===== src/rtl/zreg_arbiter.sv =====
// Round-robin two-port access controller for a 4 x 8-bit zregister file.
// Serialises A/B requests through IDLE -> ACCESS -> RELEASE with registered outputs.
module zreg_arbiter #(
    parameter int unsigned DATA_W = 8,
    parameter int unsigned SEL_W  = 2
) (
    input  logic              clk,
    input  logic              rst_n,
    input  logic              a_req_i,
    input  logic              a_we_i,
    input  logic [SEL_W-1:0]  a_sel_i,
    input  logic [DATA_W-1:0] a_wdata_i,
    output logic              a_gnt_o,
    output logic              a_done_o,
    output logic [DATA_W-1:0] a_rdata_o,
    input  logic              b_req_i,
    input  logic              b_we_i,
    input  logic [SEL_W-1:0]  b_sel_i,
    input  logic [DATA_W-1:0] b_wdata_i,
    output logic              b_gnt_o,
    output logic              b_done_o,
    output logic [DATA_W-1:0] b_rdata_o,
    output logic [DATA_W-1:0] rf_in_o,
    output logic              rf_opcode_o,
    output logic [SEL_W-1:0]  rf_sel_o,
    input  logic [DATA_W-1:0] rf_out_i,
    output logic              busy_o
);

    typedef enum logic [1:0] {
        S_IDLE    = 2'd0,
        S_ACCESS  = 2'd1,
        S_RELEASE = 2'd2
    } state_e;

    localparam logic PORT_A = 1'b0;
    localparam logic PORT_B = 1'b1;

    state_e             state_q, state_d;
    logic               owner_q, owner_d;
    logic               last_q, last_d;
    logic               we_q, we_d;
    logic [SEL_W-1:0]   sel_q, sel_d;
    logic [DATA_W-1:0]  in_q, in_d;
    logic               op_q, op_d;
    logic               a_gnt_q, a_gnt_d, b_gnt_q, b_gnt_d;
    logic               a_done_q, a_done_d, b_done_q, b_done_d;
    logic [DATA_W-1:0]  a_rdata_q, a_rdata_d, b_rdata_q, b_rdata_d;
    logic               busy_q, busy_d;
    logic               win;

    // State and output registers; reset leaves the pointer at B so A wins first.
    always_ff @(posedge clk or negedge rst_n) begin
        if (!rst_n) begin
            state_q   <= S_IDLE;
            owner_q   <= PORT_A;
            last_q    <= PORT_B;
            we_q      <= 1'b0;
            sel_q     <= '0;
            in_q      <= '0;
            op_q      <= 1'b0;
            a_gnt_q   <= 1'b0;
            b_gnt_q   <= 1'b0;
            a_done_q  <= 1'b0;
            b_done_q  <= 1'b0;
            a_rdata_q <= '0;
            b_rdata_q <= '0;
            busy_q    <= 1'b0;
        end else begin
            state_q   <= state_d;
            owner_q   <= owner_d;
            last_q    <= last_d;
            we_q      <= we_d;
            sel_q     <= sel_d;
            in_q      <= in_d;
            op_q      <= op_d;
            a_gnt_q   <= a_gnt_d;
            b_gnt_q   <= b_gnt_d;
            a_done_q  <= a_done_d;
            b_done_q  <= b_done_d;
            a_rdata_q <= a_rdata_d;
            b_rdata_q <= b_rdata_d;
            busy_q    <= busy_d;
        end
    end

    // Next state plus the values every registered output takes in that state.
    always_comb begin
        state_d   = state_q;
        owner_d   = owner_q;
        last_d    = last_q;
        we_d      = we_q;
        sel_d     = sel_q;
        in_d      = in_q;
        op_d      = 1'b0;
        a_gnt_d   = 1'b0;
        b_gnt_d   = 1'b0;
        a_done_d  = 1'b0;
        b_done_d  = 1'b0;
        a_rdata_d = a_rdata_q;
        b_rdata_d = b_rdata_q;
        win       = PORT_A;

        case (state_q)
            S_IDLE: begin
                if (a_req_i || b_req_i) begin
                    win     = (a_req_i && b_req_i) ? ~last_q : b_req_i;
                    owner_d = win;
                    last_d  = win;
                    we_d    = win ? b_we_i    : a_we_i;
                    sel_d   = win ? b_sel_i   : a_sel_i;
                    in_d    = win ? b_wdata_i : a_wdata_i;
                    op_d    = we_d;
                    a_gnt_d = ~win;
                    b_gnt_d = win;
                    state_d = S_ACCESS;
                end
            end
            S_ACCESS: begin
                // Strobe drops here while select/data hold through RELEASE.
                a_done_d = ~owner_q;
                b_done_d = owner_q;
                if (!we_q) begin
                    if (owner_q) b_rdata_d = rf_out_i;
                    else         a_rdata_d = rf_out_i;
                end
                state_d = S_RELEASE;
            end
            S_RELEASE: state_d = S_IDLE;
            default:   state_d = S_IDLE;
        endcase

        busy_d = (state_d != S_IDLE);
    end

    assign a_gnt_o     = a_gnt_q;
    assign b_gnt_o     = b_gnt_q;
    assign a_done_o    = a_done_q;
    assign b_done_o    = b_done_q;
    assign a_rdata_o   = a_rdata_q;
    assign b_rdata_o   = b_rdata_q;
    assign rf_in_o     = in_q;
    assign rf_sel_o    = sel_q;
    assign rf_opcode_o = op_q;
    assign busy_o      = busy_q;

endmodule


===== config.mk =====
export PLATFORM = ihp-sg13g2
export DESIGN_NAME = zreg_arbiter
export DESIGN_NICKNAME = d
export VERILOG_FILES = /design/src/rtl/zreg_arbiter.sv
export SDC_FILE = /design/constraint.sdc
export NUM_CORES = 1
export LEC_CHECK = 0
export ABC_AREA = 1
export BUFFER_PORTS_ARGS = -buffer_cell sg13g2_buf_4
export CORE_ASPECT_RATIO = 1.1
export CORE_MARGIN = 20
export CORE_UTILIZATION = 25
export DETAILED_ROUTE_END_ITERATION = 8
export GPL_ROUTABILITY_DRIVEN = 1
export SLEW_MARGIN = 15
export SYNTH_ARGS = -nofsm -noshare
export SYNTH_HDL_FRONTEND = slang
export SYNTH_SLANG_ARGS = --single-unit

===== constraint.sdc =====
create_clock -name clk -period 2.1 [get_ports clk]
set_input_delay 0.21 -clock clk [delete_from_list [all_inputs] [get_ports clk]]
set_output_delay 0.21 -clock clk [all_outputs]
set_load 0.02 [all_outputs]

==> flow_summary.html, run 1 <==
<table>
<tr><th>Metric</th><th>Value</th></tr>
<tr><th colspan="2">Final layout</th></tr>
<tr><td>Synthesis-to-finish area growth</td><td>38.6%</td></tr>
<tr><td>Top library cells by usage in the layout, fill and taps aside</td><td>sg13g2_buf_4 (74), sg13g2_dfrbpq_1 (37), sg13g2_nand2_1 (32), sg13g2_nand3_1 (22), sg13g2_o21ai_1 (18)</td></tr>
<tr><td>Fraction of layout instances using a drive strength above 1</td><td>35.0%</td></tr>
<tr><td>N_diodes</td><td>0</td></tr>
<tr><td>Most common cell after layout, fill and taps aside</td><td>sg13g2_buf_4</td></tr>
<tr><td>Filler Cells Inserted</td><td>709</td></tr>
<tr><td>Net count of the finished layout</td><td>273</td></tr>
<tr><td>Post-route cell area</td><td>3940 um2</td></tr>
<tr><th colspan="2">Clock tree</th></tr>
<tr><td>H-tree depth reported by CTS</td><td>3</td></tr>
<tr><td>CTS tree</td><td>done</td></tr>
<tr><td>Hold_buf cts</td><td>0</td></tr>
<tr><td>Cell chosen for the clock root</td><td>sg13g2_buf_4</td></tr>
<tr><td>Cts repair resizes</td><td>0</td></tr>
<tr><td>Maximum buffer depth of the clock tree</td><td>2</td></tr>
<tr><td>Number of buffers created by CTS</td><td>9</td></tr>
<tr><td>Source-to-sink clock delay at the later pin of the worst-skew pair</td><td>230 ps</td></tr>
<tr><td>Sinks on Clock Net</td><td>37</td></tr>
<tr><td>Total setup buffers inserted after CTS</td><td>0</td></tr>
<tr><td>Clock transition at path regs</td><td>40 ps</td></tr>
<tr><th colspan="2">Routing</th></tr>
<tr><td>Routed length on Metal2</td><td>3790 um</td></tr>
<tr><td>DR vias/cell</td><td>5.40</td></tr>
<tr><td>Routed wirelength normalized by instance count</td><td>27.2 um</td></tr>
<tr><td>Total Wirelength</td><td>6520 um</td></tr>
<tr><td>DRC Markers</td><td>0</td></tr>
<tr><td>First-pass iteration count of the detailed router</td><td>4</td></tr>
<tr><td>Initial detailed-routing violation count</td><td>73</td></tr>
<tr><td>Routed length on Metal3</td><td>2670 um</td></tr>
<tr><td>Via count</td><td>1295</td></tr>
<tr><td>Routed wl Metal4</td><td>61 um</td></tr>
<tr><td>Antenna-violating nets left</td><td>0</td></tr>
<tr><th colspan="2">Critical path</th></tr>
<tr><td>Startpoint of the most critical register-to-register path</td><td>last_q</td></tr>
<tr><td>Data arrival time of the worst path</td><td>1200 ps</td></tr>
<tr><td>R2R Setup Slk</td><td>1010 ps</td></tr>
<tr><td>R2R cell count</td><td>6</td></tr>
<tr><td>Critical path launch point type</td><td>flop</td></tr>
<tr><td>Crit end category</td><td>flop</td></tr>
<tr><td>Maximum net fanout on the critical path</td><td>7</td></tr>
<tr><td>CP Class</td><td>reg2reg</td></tr>
<tr><td>RR Endpoint</td><td>rf_in_o[2]</td></tr>
<tr><td>CP Data Required Time</td><td>2210 ps</td></tr>
<tr><th colspan="2">Floorplanning</th></tr>
<tr><td>Number of cell rows</td><td>28</td></tr>
<tr><td>Die area</td><td>21500 um2</td></tr>
<tr><td>Die extent in y</td><td>152 um</td></tr>
<tr><td>Well tap count</td><td>0</td></tr>
<tr><td>I/O Pins</td><td>66</td></tr>
<tr><td>Starting Density</td><td>26.6%</td></tr>
<tr><td>Total core area</td><td>10700 um2</td></tr>
<tr><td>Die width</td><td>142 um</td></tr>
<tr><th colspan="2">Min path</th></tr>
<tr><td>Start point of the worst hold path</td><td>a_sel_i[0]</td></tr>
<tr><td>Path type of the worst min-delay path</td><td>in2reg</td></tr>
<tr><td>Worst hold stages</td><td>3</td></tr>
<tr><td>Hold path endpoint</td><td>rf_sel_o[0]</td></tr>
<tr><th colspan="2">Timing</th></tr>
<tr><td>RSZ-0062 raised after global routing</td><td>false</td></tr>
<tr><td>Final hold violation count</td><td>0</td></tr>
<tr><td>Summed negative setup slack over all endpoints</td><td>0 ps</td></tr>
<tr><td>Share of the clock period used by the worst path after layout</td><td>51.9%</td></tr>
<tr><td>Final Setup Violations</td><td>0</td></tr>
<tr><td>Worst Hold Margin</td><td>169 ps</td></tr>
<tr><td>Count of final max-slew check failures</td><td>0</td></tr>
<tr><td>Max-fanout violation count</td><td>0</td></tr>
<tr><td>Slew Limit Headroom</td><td>91.0%</td></tr>
<tr><td>Clock skew</td><td>5.87 ps</td></tr>
<tr><td>Minimum period implied by the final worst setup slack</td><td>1090 ps</td></tr>
<tr><td>Transition time at the pin with the least slew margin</td><td>226 ps</td></tr>
<tr><td>Upper clock frequency limit</td><td>917 MHz</td></tr>
<tr><th colspan="2">Synthesis</th></tr>
<tr><td>Cell taking the most area after synthesis</td><td>sg13g2_dfrbpq_1</td></tr>
<tr><td>Number of nets produced by synthesis</td><td>189</td></tr>
<tr><td>Proportion of synthesized chip area in sequential cells</td><td>63.7%</td></tr>
<tr><td>Number of warnings printed during yosys synthesis</td><td>1</td></tr>
<tr><td>Total of flip-flops plus latches after synthesis</td><td>37</td></tr>
<tr><td>Synthesized area per cell</td><td>18.4 um2</td></tr>
<tr><td>Leading post-synthesis cells by cell area</td><td>sg13g2_dfrbpq_1 (64%), sg13g2_nand2_1 (8.2%), sg13g2_nand3_1 (7.0%), sg13g2_o21ai_1 (5.7%), sg13g2_nand4_1 (4.2%)</td></tr>
<tr><td>Post-Syn Area</td><td>2850 um2</td></tr>
<tr><td>Count of different cell masters after synthesis</td><td>17</td></tr>
<tr><td>Proportion of netlist area held by the largest area contributor</td><td>63.7%</td></tr>
<tr><td>Mapped Cells</td><td>155</td></tr>
<tr><th colspan="2">Global route</th></tr>
<tr><td>Initial antenna violation count</td><td>0</td></tr>
<tr><td>Largest net degree at the start of global routing</td><td>9</td></tr>
<tr><td>Leftover overflow at the end of global routing</td><td>0</td></tr>
<tr><td>First-pass GRT wire length</td><td>9910 um</td></tr>
<tr><td>Total GRT Usage</td><td>4.44%</td></tr>
<tr><td>Via count of the first global-routing pass</td><td>1390</td></tr>
<tr><th colspan="2">Power and ir drop</th></tr>
<tr><td>Static leakage power</td><td>0.445 uW</td></tr>
<tr><td>Pwr per Cell Area</td><td>706 nW/um2</td></tr>
<tr><td>Maximum ir drop on the vdd rail</td><td>3.49 mV</td></tr>
<tr><th colspan="2">Placement</th></tr>
<tr><td>Half-perimeter wire length of the detailed placement result</td><td>5400 um</td></tr>
<tr><td>Area after DPL</td><td>3800 um2</td></tr>
<tr><td>Routability cong.</td><td>0.526</td></tr>
<tr><td>Count of input and output buffers</td><td>65</td></tr>
<tr><th colspan="2">Flow run</th></tr>
<tr><td>Reported max-cap violation count</td><td>0</td></tr>
<tr><th colspan="2">Outcome</th></tr>
<tr><td>Status</td><td>finished, final reports clean</td></tr>
</table>
[flip-flops by register name (all words and copies together), names as in the netlist]
register / cells
a_done_o: 1
a_gnt_o: 1
a_rdata_o: 8
b_done_o: 1
b_gnt_o: 1
b_rdata_o: 8
busy_o: 1
last_q: 1
owner_q: 1
rf_in_o: 8
rf_opcode_o: 1
rf_sel_o: 2
state_q: 2
we_q: 1
[routing by layer]
metal	share of wire, %	global-route usage, %
Metal2	58	12.1
Metal3	41	6.27
Metal4	0.94	0
Metal5	0	0
[worst max-delay path, stage by stage (launching register included)]
cell	delay, ps
sg13g2_dfrbpq_1	170
sg13g2_inv_1	50
sg13g2_nand2_1	170
sg13g2_nand2_1	190
sg13g2_buf_1	210
sg13g2_nand3_1	120
sg13g2_nand3_1	50
[through the flow]
| step | cells | total power [uW] | util [%] | setup slack, ps |
|---|---|---|---|---|
| 3_3_place_gp | 228 | 2490 | 35.4 | 992 |
| 4_1_cts | 240 | 2820 | 36.8 | 1020 |
| 6_report | 240 | 2780 | 36.8 | 1010 |
| 3_5_place_dp | 228 | 2500 | 35.4 | 975 |
| 5_1_grt | 240 | 2930 | 36.8 | 920 |
| 2_1_floorplan | 155 | 2020 | - | 1320 |
[how the worst max path moves through the flow]
stage | startpoint | end | slack, ps | depth (start not counted)
global placement | a_req_i | rf_in_o[7] | 990 | 6
finish | last_q | rf_in_o[2] | 1010 | 6
floorplan | state_q[1] | rf_in_o[0] | 1320 | 7
CTS | last_q | rf_in_o[2] | 1020 | 6
global route | last_q | rf_in_o[7] | 920 | 6
detailed placement | a_req_i | rf_in_o[2] | 980 | 6
[cell usage after synthesis]
| library cell | n |
|---|---|
| sg13g2_a21oi_1 | 1 |
| sg13g2_buf_1 | 2 |
| sg13g2_buf_2 | 2 |
| sg13g2_buf_4 | 2 |
| sg13g2_buf_8 | 2 |
| sg13g2_dfrbpq_1 | 37 |
| sg13g2_inv_1 | 13 |
| sg13g2_inv_2 | 3 |
| sg13g2_inv_4 | 1 |
| sg13g2_nand2_1 | 32 |
| sg13g2_nand2_2 | 3 |
| sg13g2_nand3_1 | 22 |
| sg13g2_nand4_1 | 11 |
| sg13g2_nor2_1 | 3 |
| sg13g2_nor2_2 | 1 |
| sg13g2_nor3_2 | 2 |
| sg13g2_o21ai_1 | 18 |
[logic make-up (layout without fill, tap and decap cells)]
kind of cell	after synthesis	in the layout	synth area share, %
buffers and inverters	25	110	7.46
AND/OR/NAND/NOR	74	74	22.8
AO/OA/AOI/OAI	19	19	6.05
flip-flops	37	37	63.7
[cell type report]
| type | count | area, um2 | area share (%) |
|---|---|---|---|
| inverters | 17 | 103 | 2.62 |
| repair buffers | 81 | 1060 | 26.9 |
| clock buffers | 9 | 131 | 3.31 |
| clock inverters | 3 | 16.3 | 0.414 |
| flip-flops and latches | 37 | 1810 | 46.0 |
| multi-input cells | 93 | 822 | 20.8 |
[where the power goes]
group | total [uW] | internal [uW] | switching (uW)
logic | 934 | 432 | 503
clock network | 317 | 161 | 156
registers | 1530 | 1410 | 119
No activity file was read; power rests on OpenSTA's default activity.
==> run 2, diff against run 1 <==
Clock period 2.1 ns to 1.1 ns, I/O delays scaled along.
==> flow_summary.html, run 2 (synthesized netlist as in run 1, its figures left out) <==
<table>
<tr><th>Metric</th><th>Value</th></tr>
<tr><th colspan="2">Power and ir drop</th></tr>
<tr><td>Clock Power Share</td><td>11.3%</td></tr>
<tr><td>Sw Pwr</td><td>1480 uW</td></tr>
<tr><td>Cell-internal power</td><td>3840 uW</td></tr>
<tr><td>Static leakage power</td><td>0.446 uW</td></tr>
<tr><td>Sequential Power Share</td><td>54.9%</td></tr>
<tr><td>Maximum ir drop on the vdd rail</td><td>7.30 mV</td></tr>
<tr><td>Relative contribution of combinational cells to total power</td><td>33.8%</td></tr>
<tr><td>Switching share of power</td><td>27.8%</td></tr>
<tr><td>Total design power</td><td>5320 uW</td></tr>
<tr><td>Pwr per Cell Area</td><td>1340 nW/um2</td></tr>
<tr><th colspan="2">Global route</th></tr>
<tr><td>Leftover overflow at the end of global routing</td><td>0</td></tr>
<tr><td>Via count of the first global-routing pass</td><td>1393</td></tr>
<tr><td>Largest net degree at the start of global routing</td><td>9</td></tr>
<tr><td>Initial antenna violation count</td><td>0</td></tr>
<tr><td>Total GRT Usage</td><td>4.33%</td></tr>
<tr><td>First-pass GRT wire length</td><td>9630 um</td></tr>
<tr><th colspan="2">Final layout</th></tr>
<tr><td>Top library cells by usage in the layout, fill and taps aside</td><td>sg13g2_buf_4 (74), sg13g2_dfrbpq_1 (37), sg13g2_nand2_1 (32), sg13g2_nand3_1 (22), sg13g2_o21ai_1 (18)</td></tr>
<tr><td>Post-route cell area</td><td>3960 um2</td></tr>
<tr><td>Final Util</td><td>36.9%</td></tr>
<tr><td>Fraction of layout instances using a drive strength above 1</td><td>36.1%</td></tr>
<tr><td>Most common cell after layout, fill and taps aside</td><td>sg13g2_buf_4</td></tr>
<tr><td>Net count of the finished layout</td><td>274</td></tr>
<tr><td>Synthesis-to-finish area growth</td><td>39.0%</td></tr>
<tr><td>N_diodes</td><td>0</td></tr>
<tr><th colspan="2">Critical path</th></tr>
<tr><td>R2R cell count</td><td>6</td></tr>
<tr><td>Worst-path cell chain</td><td>inv_1 -&gt; nand2_1 -&gt; nand2_1 -&gt; buf_2 -&gt; nand3_1 -&gt; nand3_1</td></tr>
<tr><td>CP Class</td><td>reg2reg</td></tr>
<tr><td>RR Endpoint</td><td>rf_in_o[2]</td></tr>
<tr><td>Maximum net fanout on the critical path</td><td>7</td></tr>
<tr><td>CP Data Required Time</td><td>1200 ps</td></tr>
<tr><td>Worst setup path startpoint</td><td>last_q</td></tr>
<tr><td>CP max stage cell</td><td>sg13g2_dfrbpq_1</td></tr>
<tr><td>R2R Setup Slk</td><td>140 ps</td></tr>
<tr><td>Startpoint of the most critical register-to-register path</td><td>last_q</td></tr>
<tr><td>Maximum cell stage delay along the critical path</td><td>170 ps</td></tr>
<tr><td>Critical path launch point type</td><td>flop</td></tr>
<tr><td>Crit end category</td><td>flop</td></tr>
<tr><td>Crit path capture</td><td>rf_in_o[2]</td></tr>
<tr><td>Data arrival time of the worst path</td><td>1070 ps</td></tr>
<tr><th colspan="2">Clock tree</th></tr>
<tr><td>H-tree depth reported by CTS</td><td>3</td></tr>
<tr><td>Hold_buf cts</td><td>0</td></tr>
<tr><td>Sinks on Clock Net</td><td>37</td></tr>
<tr><td>Cell chosen for the clock root</td><td>sg13g2_buf_4</td></tr>
<tr><td>CTS tree</td><td>done</td></tr>
<tr><td>Total setup buffers inserted after CTS</td><td>0</td></tr>
<tr><td>Maximum buffer depth of the clock tree</td><td>2</td></tr>
<tr><td>Cts repair resizes</td><td>0</td></tr>
<tr><td>Source-to-sink clock delay at the later pin of the worst-skew pair</td><td>220 ps</td></tr>
<tr><td>Clock transition at path regs</td><td>40 ps</td></tr>
<tr><td>Number of buffers created by CTS</td><td>9</td></tr>
<tr><th colspan="2">Routing</th></tr>
<tr><td>Total Wirelength</td><td>6500 um</td></tr>
<tr><td>DR vias/cell</td><td>5.46</td></tr>
<tr><td>DRC Markers</td><td>0</td></tr>
<tr><td>Via count</td><td>1315</td></tr>
<tr><td>First-pass iteration count of the detailed router</td><td>4</td></tr>
<tr><td>Antenna-violating nets left</td><td>0</td></tr>
<tr><td>Routed wirelength normalized by instance count</td><td>27.0 um</td></tr>
<tr><td>Initial detailed-routing violation count</td><td>49</td></tr>
<tr><th colspan="2">Floorplanning</th></tr>
<tr><td>Die area</td><td>21500 um2</td></tr>
<tr><td>Well tap count</td><td>0</td></tr>
<tr><td>Die extent in y</td><td>152 um</td></tr>
<tr><td>Starting Density</td><td>26.6%</td></tr>
<tr><td>Total core area</td><td>10700 um2</td></tr>
<tr><td>Number of cell rows</td><td>28</td></tr>
<tr><td>I/O Pins</td><td>66</td></tr>
<tr><td>Die width</td><td>142 um</td></tr>
<tr><th colspan="2">Placement</th></tr>
<tr><td>Routability cong.</td><td>0.519</td></tr>
<tr><td>Area after DPL</td><td>3810 um2</td></tr>
<tr><td>Count of input and output buffers</td><td>65</td></tr>
<tr><td>Half-perimeter wire length of the detailed placement result</td><td>5380 um</td></tr>
<tr><th colspan="2">Timing</th></tr>
<tr><td>Clock skew</td><td>4.67 ps</td></tr>
<tr><td>Transition time at the pin with the least slew margin</td><td>221 ps</td></tr>
<tr><td>Max-fanout violation count</td><td>0</td></tr>
<tr><td>Worst Hold Margin</td><td>73.2 ps</td></tr>
<tr><td>RSZ-0062 raised after global routing</td><td>false</td></tr>
<tr><td>Summed negative setup slack over all endpoints</td><td>0 ps</td></tr>
<tr><td>Count of final max-slew check failures</td><td>0</td></tr>
<tr><td>Minimum period implied by the final worst setup slack</td><td>964 ps</td></tr>
<tr><td>Upper clock frequency limit</td><td>1040 MHz</td></tr>
<tr><td>Final hold violation count</td><td>0</td></tr>
<tr><td>Final Setup Violations</td><td>0</td></tr>
<tr><td>Share of the clock period used by the worst path after layout</td><td>87.7%</td></tr>
<tr><td>Slew Limit Headroom</td><td>91.2%</td></tr>
<tr><th colspan="2">Flow run</th></tr>
<tr><td>Reported max-cap violation count</td><td>0</td></tr>
<tr><th colspan="2">Min path</th></tr>
<tr><td>Path type of the worst min-delay path</td><td>in2reg</td></tr>
<tr><th colspan="2">Outcome</th></tr>
<tr><td>Status</td><td>finished, final reports clean</td></tr>
</table>
==> run 2: cell count changes in the layout (fill, tap and decap cells not counted), sizes merged <==
cell and delta:
buf +1
==> run 2: area by class of cell <==
type | count | area, um2
Fill cell | 694 | 6760
Sequential cell | 37 | 1810
Timing Repair Buffer | 82 | 1070
Multi-Input combinational cell | 93 | 822
Clock buffer | 9 | 131
Inverter | 17 | 103
Clock inverter | 3 | 16.3
==> run 2: worst min path at each step <==
stage	from	to	cells after the start
after global routing	a_wdata_i[1]	rf_in_o[1]	3
after global placement	owner_q	a_done_o	1
after CTS	a_wdata_i[1]	rf_in_o[1]	3
final	a_wdata_i[1]	rf_in_o[1]	3
after detailed placement	owner_q	a_done_o	1
after floorplan	rst_n	a_done_o	0
==> run 2: power groups by stage <==
stage | clock [uW] | combinational [uW] | sequential [uW]
after floorplan | 0 | 654 | 3200
after global placement | 0 | 1800 | 2940
after detailed placement | 0 | 1830 | 2950
after CTS | 621 | 1830 | 2930
after global routing | 669 | 1950 | 2970
final | 601 | 1790 | 2920
==> run 2: per-layer routing <==
layer   share of wire, %  routed length [um]  global-route usage, %
Metal5                 0                   0                      0
Metal4              0.78                  51                      0
Metal3                42                2730                   6.18
Metal2                57                3720                   11.7
==> run 2: through the flow <==
stage / cells / setup WS [ps]
after floorplan: 155 / 318
after global placement: 229 / 189
after detailed placement: 229 / 155
after CTS: 241 / 138
after global routing: 241 / 62.6
final: 241 / 136
==> run 2: worst max-delay path, delay by kind of cell (launching register included) <==
kind / cells / cell delay (ps)
buffers and inverters: 2 / 200
flip-flops: 1 / 170
AND/OR/NAND/NOR: 4 / 470
==> run 3, diff against run 2 <==
Settings changed: CTS_CLUSTER_DIAMETER set to 120.
Clock period 1.1 ns to 0.8 ns, I/O delays scaled along.
==> flow_summary.html, run 3 (synthesized netlist as in run 1, its figures left out) <==
<table>
<tr><th>Metric</th><th>Value</th></tr>
<tr><th colspan="2">Outcome</th></tr>
<tr><td>Status</td><td>finished, final reports clean</td></tr>
<tr><th colspan="2">Critical path</th></tr>
<tr><td>Maximum net fanout on the critical path</td><td>7</td></tr>
<tr><td>Data arrival time of the worst path</td><td>890 ps</td></tr>
<tr><td>CP Class</td><td>reg2reg</td></tr>
<tr><td>Crit end category</td><td>flop</td></tr>
<tr><td>Critical path launch point type</td><td>flop</td></tr>
<tr><td>CP Data Required Time</td><td>910 ps</td></tr>
<tr><th colspan="2">Final layout</th></tr>
<tr><td>Top library cells by usage in the layout, fill and taps aside</td><td>sg13g2_buf_4 (78), sg13g2_dfrbpq_1 (34), sg13g2_nand2_1 (30), sg13g2_nand3_1 (22), sg13g2_o21ai_1 (18)</td></tr>
<tr><td>Fraction of layout instances using a drive strength above 1</td><td>43.2%</td></tr>
<tr><td>Filler Cells Inserted</td><td>694</td></tr>
<tr><td>Final non-filler cell total</td><td>250</td></tr>
<tr><td>Synthesis-to-finish area growth</td><td>46.1%</td></tr>
<tr><td>Net count of the finished layout</td><td>283</td></tr>
<tr><td>Most common cell after layout, fill and taps aside</td><td>sg13g2_buf_4</td></tr>
<tr><td>Sequential standard cell area</td><td>1820 um2</td></tr>
<tr><td>N_diodes</td><td>0</td></tr>
<tr><td>Combined area of the multi-input logic cells</td><td>833 um2</td></tr>
<tr><th colspan="2">Clock tree</th></tr>
<tr><td>Sinks on Clock Net</td><td>37</td></tr>
<tr><td>Cell chosen for the clock root</td><td>sg13g2_buf_4</td></tr>
<tr><td>CTS tree</td><td>done</td></tr>
<tr><td>H-tree depth reported by CTS</td><td>3</td></tr>
<tr><td>Maximum buffer depth of the clock tree</td><td>2</td></tr>
<tr><td>Number of buffers created by CTS</td><td>9</td></tr>
<tr><td>Source-to-sink clock delay at the later pin of the worst-skew pair</td><td>230 ps</td></tr>
<tr><td>Hold_buf cts</td><td>0</td></tr>
<tr><td>Clock transition at path regs</td><td>40 ps</td></tr>
<tr><th colspan="2">Timing</th></tr>
<tr><td>Max-fanout violation count</td><td>0</td></tr>
<tr><td>Final Setup Violations</td><td>0</td></tr>
<tr><td>Share of the clock period used by the worst path after layout</td><td>97.9%</td></tr>
<tr><td>RSZ-0062 raised after global routing</td><td>true</td></tr>
<tr><td>Slew Limit Headroom</td><td>93.8%</td></tr>
<tr><td>Minimum period implied by the final worst setup slack</td><td>783 ps</td></tr>
<tr><td>Worst path setup slack after routing</td><td>16.9 ps</td></tr>
<tr><td>Upper clock frequency limit</td><td>1280 MHz</td></tr>
<tr><td>Final hold violation count</td><td>0</td></tr>
<tr><td>Count of final max-slew check failures</td><td>0</td></tr>
<tr><td>Transition time at the pin with the least slew margin</td><td>156 ps</td></tr>
<tr><td>Clock skew</td><td>6.68 ps</td></tr>
<tr><th colspan="2">Routing</th></tr>
<tr><td>Via count</td><td>1340</td></tr>
<tr><td>Antenna-violating nets left</td><td>0</td></tr>
<tr><td>Initial detailed-routing violation count</td><td>43</td></tr>
<tr><td>DR vias/cell</td><td>5.36</td></tr>
<tr><td>DRC Markers</td><td>0</td></tr>
<tr><td>Total Wirelength</td><td>6610 um</td></tr>
<tr><td>Routed wirelength normalized by instance count</td><td>26.4 um</td></tr>
<tr><td>First-pass iteration count of the detailed router</td><td>4</td></tr>
<tr><th colspan="2">Power and ir drop</th></tr>
<tr><td>Maximum ir drop on the vdd rail</td><td>16.9 mV</td></tr>
<tr><td>Sequential Power Share</td><td>53.2%</td></tr>
<tr><td>Static leakage power</td><td>0.437 uW</td></tr>
<tr><td>Clock Power Share</td><td>11.1%</td></tr>
<tr><td>Pwr per Cell Area</td><td>1830 nW/um2</td></tr>
<tr><td>Relative contribution of combinational cells to total power</td><td>35.7%</td></tr>
<tr><td>Total design power</td><td>7590 uW</td></tr>
<tr><td>Sw Pwr</td><td>2100 uW</td></tr>
<tr><td>Switching share of power</td><td>27.6%</td></tr>
<tr><td>Cell-internal power</td><td>5500 uW</td></tr>
<tr><th colspan="2">Global route</th></tr>
<tr><td>First-pass GRT wire length</td><td>10300 um</td></tr>
<tr><td>Largest net degree at the start of global routing</td><td>9</td></tr>
<tr><td>Initial antenna violation count</td><td>0</td></tr>
<tr><td>Via count of the first global-routing pass</td><td>1520</td></tr>
<tr><td>Total GRT Usage</td><td>4.53%</td></tr>
<tr><td>Leftover overflow at the end of global routing</td><td>0</td></tr>
<tr><th colspan="2">Floorplanning</th></tr>
<tr><td>Die area</td><td>21500 um2</td></tr>
<tr><td>I/O Pins</td><td>66</td></tr>
<tr><td>Number of cell rows</td><td>28</td></tr>
<tr><td>Die extent in y</td><td>152 um</td></tr>
<tr><td>Well tap count</td><td>0</td></tr>
<tr><td>Starting Density</td><td>26.6%</td></tr>
<tr><td>Total core area</td><td>10700 um2</td></tr>
<tr><td>Die width</td><td>142 um</td></tr>
<tr><th colspan="2">Placement</th></tr>
<tr><td>Dpl ws</td><td>-19.2 ps</td></tr>
<tr><td>Half-perimeter wire length of the detailed placement result</td><td>5440 um</td></tr>
<tr><td>Count of input and output buffers</td><td>65</td></tr>
<tr><td>Placed cell count</td><td>235</td></tr>
<tr><td>Routability cong.</td><td>0.522</td></tr>
<tr><th colspan="2">Min path</th></tr>
<tr><td>Path type of the worst min-delay path</td><td>in2reg</td></tr>
<tr><th colspan="2">Flow run</th></tr>
<tr><td>Reported max-cap violation count</td><td>0</td></tr>
</table>
[run 3: path summary, 6_finish.rpt]
kind | from | to | slack [ps] | cells after the start
max | state_q[0] | rf_sel_o[0] | 20 | 6
max reg2reg | state_q[0] | rf_sel_o[0] | 20 | 6
min in group asynchronous | rst_n | rf_in_o[3] | 70 | 1
min reg2reg | a_rdata_o[0] | a_rdata_o[0] | 290 | 2
max in group asynchronous | rst_n | b_rdata_o[1] | 460 | 3
min | a_wdata_i[4] | rf_in_o[4] | 40 | 3
[run 3: repair_timing]
item	4_1_cts	5_1_grt
pin swaps	2	5
endpoints found under the setup margin	10	23
resized for setup	5	9
setup buffers	0	3
[run 3: area by class of cell]
| cell class | instances | share of cell area, % |
|---|---|---|
| multi-input cells | 93 | 20.0 |
| clock inverters | 3 | 0.392 |
| flip-flops and latches | 37 | 43.7 |
| clock buffers | 9 | 3.14 |
| inverters | 17 | 2.49 |
| repair buffers | 91 | 30.3 |
[run 3: stage by stage]
stage               hold slack [ps]  setup TNS [ps]  cell area [um2]  util (%)
global placement                272               0             3940      36.7
global route                   20.9            -659             4160      38.8
detailed placement              275           -35.5             3940      36.7
finish                         37.1               0             4160      38.8
CTS                            25.5               0             4100      38.3
floorplan                       177               0             2850         -
[run 3: routing by layer]
metal	vias to the layer above	routed length, um	GRT usage [%]
Metal3	15	2770	6.76
Metal5	-	0	0
Metal4	0	53	0
Metal1	733	-	-
Metal2	592	3790	11.9
[run 3: worst max-delay path: stages, from the launching register on]
cell and delay (ps):
sg13g2_dfrbpq_2 200, sg13g2_inv_4 40, sg13g2_nand2_2 50, sg13g2_nor2_2 100
sg13g2_buf_4 140, sg13g2_nand3_1 80, sg13g2_nand3_1 50
[run 3: power groups by stage]
stage	Sequential, uW	Clock (uW)	Combinational (uW)
6_report	4040	843	2710
3_3_place_gp	4050	0	2630
5_1_grt	4120	950	2960
3_5_place_dp	4070	0	2640
2_1_floorplan	4400	0	899
4_1_cts	4060	880	2670
